==> src/rtl/apb_wait_slave_if.sv <==
// APB bus bundle between a requester and apb_wait_slave.
// Latency: none (wires only). Backpressure: carried by pready.
interface apb_wait_slave_if;
    logic       psel;
    logic       pena;
    logic       pwrite;
    logic [7:0] paddr;
    logic [7:0] pwr_data;
    logic [7:0] pdata;
    logic       pready;
    logic       pslverr;

    modport master (
        output psel, pena, pwrite, paddr, pwr_data,
        input  pdata, pready, pslverr
    );

    modport slave (
        input  psel, pena, pwrite, paddr, pwr_data,
        output pdata, pready, pslverr
    );
endinterface

==> src/rtl/apb_wait_slave.sv <==
// APB register-file slave with WAIT_CYCLES wait states; APB_SLV_PSLVERR_EN adds out-of-range pslverr.
// Latency: pready rises WAIT_CYCLES cycles after the first pena cycle (0 = zero-wait completion).
// Backpressure: holds pready low while counting; dropping psel mid-transfer aborts it with no write.
module apb_wait_slave #(
    parameter int DEPTH       = 16,
    parameter int WAIT_CYCLES = 2
) (
    input  logic            pclk,
    input  logic            preset,
    apb_wait_slave_if.slave bus
);
    localparam int AW = (DEPTH > 1) ? $clog2(DEPTH) : 1;

    typedef enum logic [1:0] {
        IDLE,
        SETUP,
        ACCESS
    } state_e;

    state_e     state_q, state_d;
    logic [3:0] cnt_q,   cnt_d;
    logic [7:0] addr_q,  addr_d;
    logic [7:0] wdata_q, wdata_d;
    logic       write_q, write_d;
    logic [7:0] regs_q [DEPTH];

    logic          in_range;
    logic          done;
    logic [AW-1:0] idx;

    assign idx      = addr_q[AW-1:0];
    assign in_range = ({1'b0, addr_q} < 9'(DEPTH));

    // The first pena cycle is already spent in SETUP, so a zero count completes there.
    assign done = (state_q != IDLE) && (cnt_q == 4'd0) && bus.psel && bus.pena;

    always_comb begin
        state_d = state_q;
        cnt_d   = cnt_q;
        addr_d  = addr_q;
        wdata_d = wdata_q;
        write_d = write_q;
        unique case (state_q)
            IDLE: begin
                if (bus.psel && !bus.pena) begin
                    state_d = SETUP;
                    cnt_d   = 4'(WAIT_CYCLES);
                    addr_d  = bus.paddr;
                    wdata_d = bus.pwr_data;
                    write_d = bus.pwrite;
                end
            end
            SETUP, ACCESS: begin
                if (!bus.psel || done) begin
                    state_d = IDLE;
                    cnt_d   = 4'd0;
                end else begin
                    state_d = ACCESS;
                    if (cnt_q != 4'd0) begin
                        cnt_d = cnt_q - 4'd1;
                    end
                end
            end
            default: begin
                state_d = IDLE;
                cnt_d   = 4'd0;
            end
        endcase
    end

    always_ff @(posedge pclk or posedge preset) begin
        if (preset) begin
            state_q <= IDLE;
            cnt_q   <= 4'd0;
            addr_q  <= 8'h00;
            wdata_q <= 8'h00;
            write_q <= 1'b0;
        end else begin
            state_q <= state_d;
            cnt_q   <= cnt_d;
            addr_q  <= addr_d;
            wdata_q <= wdata_d;
            write_q <= write_d;
        end
    end

    always_ff @(posedge pclk or posedge preset) begin
        if (preset) begin
            for (int i = 0; i < DEPTH; i++) begin
                regs_q[i] <= 8'h00;
            end
        end else if (done && write_q && in_range) begin
            regs_q[idx] <= wdata_q;
        end
    end

    assign bus.pready = done;
    assign bus.pdata  = (done && !write_q && in_range) ? regs_q[idx] : 8'h00;

`ifdef APB_SLV_PSLVERR_EN
    assign bus.pslverr = done && !in_range;
`else
    assign bus.pslverr = 1'b0;
`endif

endmodule

==> src/flat_wrapper.sv <==
// flat-port wrapper written by rule: the top's interface ports become plain ports
module apb_wait_slave_flat 
#(
    parameter int DEPTH       = 16,
    parameter int WAIT_CYCLES = 2
)
  (pclk, preset, bus_psel, bus_pena, bus_pwrite, bus_paddr, bus_pwr_data, bus_pdata, bus_pready, bus_pslverr);
  apb_wait_slave_if bus_i ();
  input  logic pclk;
  input  logic preset;
  input wire logic [$bits(bus_i.psel)-1:0] bus_psel;
  input wire logic [$bits(bus_i.pena)-1:0] bus_pena;
  input wire logic [$bits(bus_i.pwrite)-1:0] bus_pwrite;
  input wire logic [$bits(bus_i.paddr)-1:0] bus_paddr;
  input wire logic [$bits(bus_i.pwr_data)-1:0] bus_pwr_data;
  output wire logic [$bits(bus_i.pdata)-1:0] bus_pdata;
  output wire logic [$bits(bus_i.pready)-1:0] bus_pready;
  output wire logic [$bits(bus_i.pslverr)-1:0] bus_pslverr;
  assign bus_i.psel = bus_psel;
  assign bus_i.pena = bus_pena;
  assign bus_i.pwrite = bus_pwrite;
  assign bus_i.paddr = bus_paddr;
  assign bus_i.pwr_data = bus_pwr_data;
  assign bus_pdata = bus_i.pdata;
  assign bus_pready = bus_i.pready;
  assign bus_pslverr = bus_i.pslverr;
  apb_wait_slave #(.DEPTH(DEPTH), .WAIT_CYCLES(WAIT_CYCLES)) u_core (.pclk(pclk), .preset(preset), .bus(bus_i));
endmodule
==> config.mk <==
export PLATFORM = ihp-sg13g2
export DESIGN_NAME = apb_wait_slave_flat
export DESIGN_NICKNAME = d
export VERILOG_FILES = /design/src/rtl/apb_wait_slave_if.sv /design/src/rtl/apb_wait_slave.sv /design/src/flat_wrapper.sv
export SDC_FILE = /design/constraint.sdc
export NUM_CORES = 1
export LEC_CHECK = 0
export ABC_CLOCK_PERIOD_IN_PS = 3000
export BUFFER_PORTS_ARGS = -buffer_cell sg13g2_buf_1
export CORE_AREA = 20 20 176 179
export DETAILED_ROUTE_END_ITERATION = 12
export DIE_AREA = 0 0 196 199
export MAX_ROUTING_LAYER = Metal4
export PLACE_DENSITY_LB_ADDON = 0.15
export REMOVE_ABC_BUFFERS = 1
export SYNTH_ARGS = -nofsm -noshare
export SYNTH_HDL_FRONTEND = slang
export SYNTH_SLANG_ARGS = --single-unit
==> constraint.sdc <==
create_clock -name pclk -period 3 [get_ports pclk]
set_input_delay 0.3 -clock pclk [delete_from_list [all_inputs] [get_ports pclk]]
set_output_delay 0.3 -clock pclk [all_outputs]
set_load 0.02 [all_outputs]
==> out/metrics.cfg, run 1 <==
[routing]
viasPerCell = 7.131
post_drt_wl_per_cell_um = 37.86
drt-initial-drc-count = 158
route.metal3.wl_um = 10970
highest_layer = Metal4
num_vias = 4179
wl_metal4_um = 165
route.detailed.drc = 0
ant_nets = 0
wl_metal2_um = 11050
drt-pass1-iter-count = 4
wl_um = 22190

[setup_path]
critPathBufInv = 3
path_cells = buf_1 -> buf_2 -> mux4_1 -> and2_1 -> a21oi_1 -> o21ai_1 -> buf_1
worstPathArrival_ns = 2.01
cp.depth = 7
end_kind = output port
startpoint = u_core.addr_q[0]
slowest_stage = dfrbpq_1
worst_path_most_repeated_cell = buf_1
worstRegToRegCells = 5
critical-path-max-stage-delay_ns = 0.31
rrSetupSlack_ns = 1.03
critical_path.top_delay_family = buffers and inverters
worstPathRequired_ns = 2.70
r2r_start = u_core.addr_q[0]
reg2reg_to = u_core.regs_q[81]
cp_max_fo = 8
path_class = register to output port
cp-start-kind = register

[outcome]
failed_checks = max-fanout violations
status = finished with violations

[clock_tree]
clock_sinks = 151
htreeDepth = 5
cts_tree = built
cts_buffers = 49
clock_latency_ns = 0.37
path_clk_slew_ns = 0.02
clock-root-buffer = buf_8
holdBufCountCts = 0
ctsResizeCount = 0
clock_path_buffers = 3
post-cts-setup-buffer-count = 0

[global_routing]
grt_pass1_wl_um = 34110
overflow = 0
groute.usage.overall_pct = 10.92
antenna_found_initial = 0
grt_max_degree = 17
first_global_vias = 4699

[floorplanning]
fp.dieH_um = 199
num_tap_cells = 0
start_util_pct = 54.55
io_pins = 31
die-width_um = 196
num_rows = 41
die-area_sq_um = 39000
fp.coreArea_sq_um = 24100

[finish]
nets = 600
drive_gt1_share_pct = 12.80
instances_no_fill = 586
fin_util_pct = 60.99
diodes = 0
area_growth_pct = 11.80

[synthesis]
syn_area_per_cell_sq_um = 26.78
synthFlopType = dfrbpq_1
yosysTopAreaCellShare_pct = 56.26
netlist_instances = 491
ys_types = 33
ys_seq_area_share_pct = 56.26
synth-seq-cells = 151
synth_warnings = 1
yosys-top-cells-area = dfrbpq_1 56%, mux2_1 21%, mux4_1 9.3%
syn_area_sq_um = 13150
synth_area_leader_cell = dfrbpq_1

[placement]
io_buffers = 29
hpwl_um = 16100
placedCellCount = 528
gp_congestion = 0.6342

[sta]
hold_viol_final = 0
slew_violations = 0
finClkSkew_ns = 0.006360
fmax_mhz = 433.1
min_period_ns = 2.309
rsz0062_at_grt = no
slew_headroom_pct = 74.68
drv_fanout = 1
setup_violations = 0
finalCritPeriodShare_pct = 76.96
worst_pin_slew_ns = 0.6348

[power]
power_density_nw_per_um2 = 390.4
power.static_leakage_uw = 0.6997
max-vdd-ir-drop_uv = 4096
p_total_uw = 5739

[min_path]
hold_depth = 2
hold_class = input pin to register
holdPathEnd = u_core.wdata_q[5]
hold_path_startpoint = bus_pwr_data[5]

[flow_run]
maxCapViolCount = 0

routing by layer:
layer   up-vias  track usage, %
Metal1     2130               -
Metal2     2025           17.94
Metal4        0          0.1036
Metal3       24           13.81
Metal5        -               -
stage by stage:
| step | TNS [ns] | setup WS (ns) | hold WS, ns | cell area, sq um |
|---|---|---|---|---|
| floorplan | -12.18 | -0.08068 | 0.2831 | 12500 |
| global placement | 0 | 1.087 | 0.2974 | 13150 |
| detailed placement | 0 | 1.058 | 0.3062 | 13150 |
| CTS | 0 | 0.6643 | 0.08878 | 14700 |
| global route | 0 | 0.5427 | 0.09358 | 14700 |
| finish | 0 | 0.6912 | 0.1169 | 14700 |
cells by family after synthesis:
kind of cell	Yosys count	share of synthesized area, %
AOI/OAI and AO/OA	23	1.670
xor gates and xnor gates	1	0.1104
buffers and inverters	57	5.202
DFF	151	56.26
muxes	185	30.38
other	1	0.05520
and+or+nand+nor	73	6.320
synthesized netlist by cell type, types with 3 or more instances:
library cell	n
nor3_2	13
nand2_1	5
nand4_1	15
buf_1	20
buf_2	9
and2_1	10
buf_8	10
nor2_2	4
a21o_1	3
o21ai_1	11
mux4_1	32
nor2_1	5
dfrbpq_1	151
mux2_1	153
buf_4	13
inv_1	4
nand3_1	4
a21oi_1	9
cell usage in the layout (no fill, tap or decap), types with 11 or more instances in the layout:
cell,instances
buf_16,16
dfrbpq_1,151
inv_1,13
nor3_2,13
mux4_1,32
buf_8,33
buf_1,87
nand4_1,15
mux2_1,153
o21ai_1,11
sequential cells by signal, indices dropped and copies added (netlist names):
signal,cells
u_core.wdata_q,8
u_core.state_q,2
u_core.regs_q,128
u_core.write_q,1
u_core.addr_q,8
u_core.cnt_q,4
worst max-delay path by stage:
stage                                    to  slack, ns
after detailed placement  u_core.regs_q[83]       1.06
after CTS                      bus_pdata[2]       0.66
after floorplan            u_core.addr_q[0]      -0.08
after global placement         bus_pdata[2]       1.09
after global routing           bus_pdata[2]       0.54
final                          bus_pdata[3]       0.69
where the power goes:
group          internal (uW)  switching [uW]
Sequential              2830            58.6
Clock                   1590             687
Combinational            312             266
layout make-up:
class                   count  area [sq um]
repair buffers             89         649.6
clock inverters             9         48.99
multi-input cells         282          5060
fillers                  1115          9402
flip-flops and latches    151          7397
tie cells                   1         7.258
clock buffers              49          1504
inverters                   5         32.66
worst register-to-register path: stages, from the launching register on:
cell	delay, ns
dfrbpq_1	0.31
buf_1	0.28
nor2b_2	0.19
nand4_1	0.30
nor3_2	0.50
mux2_1	0.26
Power figures use the tool's default switching activity.
==> run 2, diff against run 1 <==
ABC_CLOCK_PERIOD_IN_PS = 2300   (was 3000)
CORE_AREA = 20 20 170 173   (was 20 20 176 179)
DIE_AREA = 0 0 190 193   (was 0 0 196 199)
clock period = 2.3 ns   (was 3 ns; I/O delays follow)
==> run 2 against run 1 <==
- highest routed layer unchanged
- largest power group unchanged
- clock power increased by 30%
- critical path type unchanged
- wire length increased by 1.6%
- register-to-register slack got worse by 0.36 ns
- the run still ends with max-fanout violations unresolved
- critical endpoint is now bus_pdata[0]
- largest cell class unchanged
- combinational power increased by 30%
- count of clock-buffer cells in the layout unchanged
- via count increased by 1.8%
==> out/metrics.cfg, run 2 (synthesis gave the netlist of run 1 again) <==
[outcome]
status = finished with violations
failed_checks = max-fanout violations

[finish]
nets = 609
drive_gt1_share_pct = 12.61
nFillCells = 936
top_regs = u_core.regs_q x128, u_core.addr_q x8, u_core.wdata_q x8
diodes = 0
mostFrequentLayoutCells = 153 x mux2_1, 151 x dfrbpq_1, 96 x buf_1, 33 x buf_8, 32 x mux4_1
top_register = u_core.regs_q
area_growth_pct = 12.29
largest_reg_flops = 128
mostFrequentLayoutCell = mux2_1

[routing]
viasPerCell = 7.150
route.detailed.drc = 0
drt-initial-drc-count = 169
num_vias = 4254
wl_um = 22530
drt-pass1-iter-count = 4
post_drt_wl_per_cell_um = 37.87
ant_nets = 0

[clock_tree]
ctsResizeCount = 0
path_clk_slew_ns = 0.02
clock-root-buffer = buf_8
clock_sinks = 151
htreeDepth = 5
holdBufCountCts = 0
cts_buffers = 49
post-cts-setup-buffer-count = 0
cts_tree = built
clock_path_buffers = 3
clock_latency_ns = 0.37

[setup_path]
worstRegToRegCells = 4
r2r_start = u_core.addr_q[1]
path_class = register to output port
worstPathRequired_ns = 2.07
cp-start-kind = register
end_kind = output port
worstPathArrival_ns = 1.92
cp_max_fo = 8
startpoint = u_core.addr_q[1]
rrSetupSlack_ns = 0.67

[sta]
hold_viol_final = 0
finClkSkew_ns = 0.005358
drv_fanout = 1
finalCritPeriodShare_pct = 93.41
setup_violations = 0
worst_pin_slew_ns = 0.4936
rsz0062_at_grt = no
slew_violations = 0
hold_ws_ns = 0.05186
fmax_mhz = 465.5
min_period_ns = 2.148
slew_headroom_pct = 80.31
finalSetupTns_ns = 0

[placement]
io_buffers = 29
gp_congestion = 0.6245
hpwl_um = 16640

[floorplanning]
fp.coreArea_sq_um = 22080
io_pins = 31
start_util_pct = 59.56
fp.dieH_um = 193
num_rows = 39
die-width_um = 190
die-area_sq_um = 36670
num_tap_cells = 0

[global_routing]
grt_pass1_wl_um = 34830
groute.usage.overall_pct = 11.87
grt_max_degree = 17
overflow = 0
first_global_vias = 4696
antenna_found_initial = 0

[power]
power_density_nw_per_um2 = 506.1
max-vdd-ir-drop_uv = 10390
power.static_leakage_uw = 0.5729

[flow_run]
maxCapViolCount = 0

[min_path]
hold_class = input pin to register
hold_depth = 2
hold_path_startpoint = bus_paddr[4]

## run 2: per-layer routing
metal	wire length, um	GRT usage (%)
Metal5	0	-
Metal4	269	0
Metal3	11010	14.78
Metal2	11260	19.89
## run 2: critical path: stages (launching register included)
cell and delay (ns):
dfrbpq_1 0.28, buf_2 0.24, buf_1 0.35, buf_1 0.20, mux4_1 0.13, a21oi_1 0.08, o21ai_1 0.12, buf_1 0.15
## run 2: power by group
group	switching [uW]	internal (uW)
Combinational	342	410
Clock	887	2070
Sequential	76.1	3690
## run 2: final cells by class
| class | instances | area, sq um | area share (%) |
|---|---|---|---|
| tie cells | 1 | 7.258 | 0.04915 |
| repair buffers | 98 | 714.9 | 4.841 |
| clock inverters | 9 | 48.99 | 0.3318 |
| flip-flops and latches | 151 | 7397 | 50.10 |
| inverters | 5 | 32.66 | 0.2212 |
| clock buffers | 49 | 1504 | 10.19 |
| multi-input cells | 282 | 5060 | 34.27 |
## run 2: per-stage QoR
stage | area, sq um | std cells | util, % | setup WS [ns] | total power, uW
floorplan | 12500 | 439 | - | -0.7107 | 4391
global placement | 13210 | 537 | 59.85 | 0.5833 | 4525
detailed placement | 13210 | 537 | 59.85 | 0.5254 | 4543
CTS | 14770 | 595 | 66.88 | 0.1327 | 7494
global route | 14770 | 595 | 66.88 | 0.01916 | 7660
finish | 14770 | 595 | 66.88 | 0.1516 | 7473
## run 2: worst paths after layout
check / to
worst max register to register: u_core.regs_q[42]
worst min-delay path: u_core.addr_q[4]
worst min register to register: u_core.cnt_q[3]
worst max-delay path: bus_pdata[0]
max in group asynchronous: u_core.regs_q[101]
min in group asynchronous: u_core.regs_q[100]
==> run 3, diff against run 2 <==
CORE_AREA = 20 20 192 153   (was 20 20 170 173)
DIE_AREA = 0 0 212 173   (was 0 0 190 193)
==> run 3 against run 2 <==
- the flow still finishes with violations (max-fanout violations)
- sequential power is essentially flat
- non-clock buffer count grew 3
- critical endpoint is now bus_pdata[6]
- largest cell class unchanged
- hold slack barely moved
- total power is 0.61% higher
- register-to-register slack worse by 0.05 ns
- sequential cell count stayed put
- highest routed layer unchanged
- core utilization is 0.11 points higher
- count of clock-buffer cells in the layout stayed put
- via count decreased by 0.19%
==> out/metrics.cfg, run 3 (synthesis gave the netlist of run 1 again) <==
[floorplanning]
fp.coreArea_sq_um = 22080
die-area_sq_um = 36680
num_rows = 34
die-width_um = 212
start_util_pct = 59.54
num_tap_cells = 0
io_pins = 31
fp.dieH_um = 173

[global_routing]
groute.usage.overall_pct = 11.47
overflow = 0
grt_pass1_wl_um = 34880
grt_max_degree = 17
antenna_found_initial = 0
first_global_vias = 4774

[outcome]
status = finished with violations
failed_checks = max-fanout violations

[power]
power_density_nw_per_um2 = 508.2
max-vdd-ir-drop_uv = 5698
p_total_uw = 7518
power.static_leakage_uw = 0.5748

[sta]
finalCritPeriodShare_pct = 90.55
rsz0062_at_grt = no
min_period_ns = 2.083
hold_viol_final = 0
fmax_mhz = 480.2
finClkSkew_ns = 0.005722
worst_pin_slew_ns = 0.4990
slew_violations = 0
slew_headroom_pct = 80.10
drv_fanout = 1
hold_ws_ns = 0.05209
setup_violations = 0
worst_slack_ns = 0.2173

[setup_path]
cp_max_fo = 8
rrSetupSlack_ns = 0.62
worstPathRequired_ns = 2.07
worstPathArrival_ns = 1.85
critical_path.top_delay_family = buffers and inverters
slowest_stage = buf_1
r2r_start = u_core.cnt_q[0]
worstRegToRegCells = 5
critPathBufInv = 2
path_cells = buf_1 -> mux4_1 -> mux2_1 -> nand4_1 -> o21ai_1 -> buf_1
path_class = register to output port
worst_path_most_repeated_cell = buf_1
cp-start-kind = register
end_kind = output port
reg2reg_to = u_core.regs_q[89]
critical-path-max-stage-delay_ns = 0.36

[finish]
top_register = u_core.regs_q
drive_gt1_share_pct = 13.21
nFillCells = 907
fin_util_pct = 66.99
mostFrequentLayoutCells = 153 x mux2_1, 151 x dfrbpq_1, 95 x buf_1, 33 x buf_8, 32 x mux4_1
largest_reg_flops = 128
nets = 612
top_regs = u_core.regs_q x128, u_core.addr_q x8, u_core.wdata_q x8
area_growth_pct = 12.52
diodes = 0
mostFrequentLayoutCell = mux2_1

[flow_run]
maxCapViolCount = 0

[clock_tree]
clock-root-buffer = buf_8
path_clk_slew_ns = 0.03
holdBufCountCts = 0
cts_tree = built
clock_latency_ns = 0.37
post-cts-setup-buffer-count = 0
cts_buffers = 49
ctsResizeCount = 0
htreeDepth = 5
clock_sinks = 151
clock_path_buffers = 3

[routing]
route.detailed.drc = 0
drt-initial-drc-count = 179
viasPerCell = 7.100
wl_um = 22410
drt-pass1-iter-count = 4
ant_nets = 0
post_drt_wl_per_cell_um = 37.48
num_vias = 4246

[min_path]
hold_depth = 2
hold_class = input pin to register
holdPathEnd = u_core.addr_q[3]
hold_path_startpoint = bus_paddr[3]

[placement]
post-place-ws_ns = 0.6043
hpwl_um = 16390
io_buffers = 29
gp_congestion = 0.6333

run 3: per-stage QoR:
stage | TNS, ns | instances | instance area [sq um]
global placement | 0 | 540 | 13240
detailed placement | 0 | 540 | 13240
floorplan | -107.31 | 439 | 12500
CTS | 0 | 598 | 14790
finish | 0 | 598 | 14790
global route | 0 | 598 | 14790
run 3: area by class of cell:
cell class | instances | area [sq um] | share of cell area (%)
clock buffers | 49 | 1504 | 10.17
clock inverters | 9 | 48.99 | 0.3311
inverters | 5 | 32.66 | 0.2208
multi-input cells | 282 | 5060 | 34.20
flip-flops and latches | 151 | 7397 | 50.00
tie cells | 1 | 7.258 | 0.04906
repair buffers | 101 | 743.9 | 5.028
run 3: how the worst max path moves through the flow:
stage | slack [ns] | from | depth (start not counted) | end
after floorplan | -0.71 | preset | 1 | u_core.addr_q[0]
after global placement | 0.59 | u_core.addr_q[1] | 6 | bus_pdata[6]
after detailed placement | 0.60 | u_core.addr_q[1] | 6 | bus_pdata[6]
after CTS | 0.21 | u_core.addr_q[1] | 6 | bus_pdata[6]
after global routing | 0.12 | u_core.cnt_q[0] | 5 | bus_pdata[3]
final | 0.22 | u_core.addr_q[1] | 6 | bus_pdata[6]
run 3: worst reg2reg max path, delay by kind of cell, from the launching register on:
| family | cells | stage delay, ns |
|---|---|---|
| simple gates | 3 | 0.90 |
| mux | 1 | 0.25 |
| flops | 1 | 0.21 |
| buf+inv | 1 | 0.20 |
run 3: power by group:
| group | switching [uW] | internal (uW) |
|---|---|---|
| sequential | 72.4 | 3690 |
| clock | 920 | 2070 |
| combinational | 357 | 411 |
| total | 1350 | 6170 |
run 3: routing by layer:
metal   part of all wire, %  wire, um  GRT usage (%)
Metal3                   52     11600          15.36
Metal2                   47     10640          17.98
Metal4                 0.74       166              0
Metal5                    0         0              -
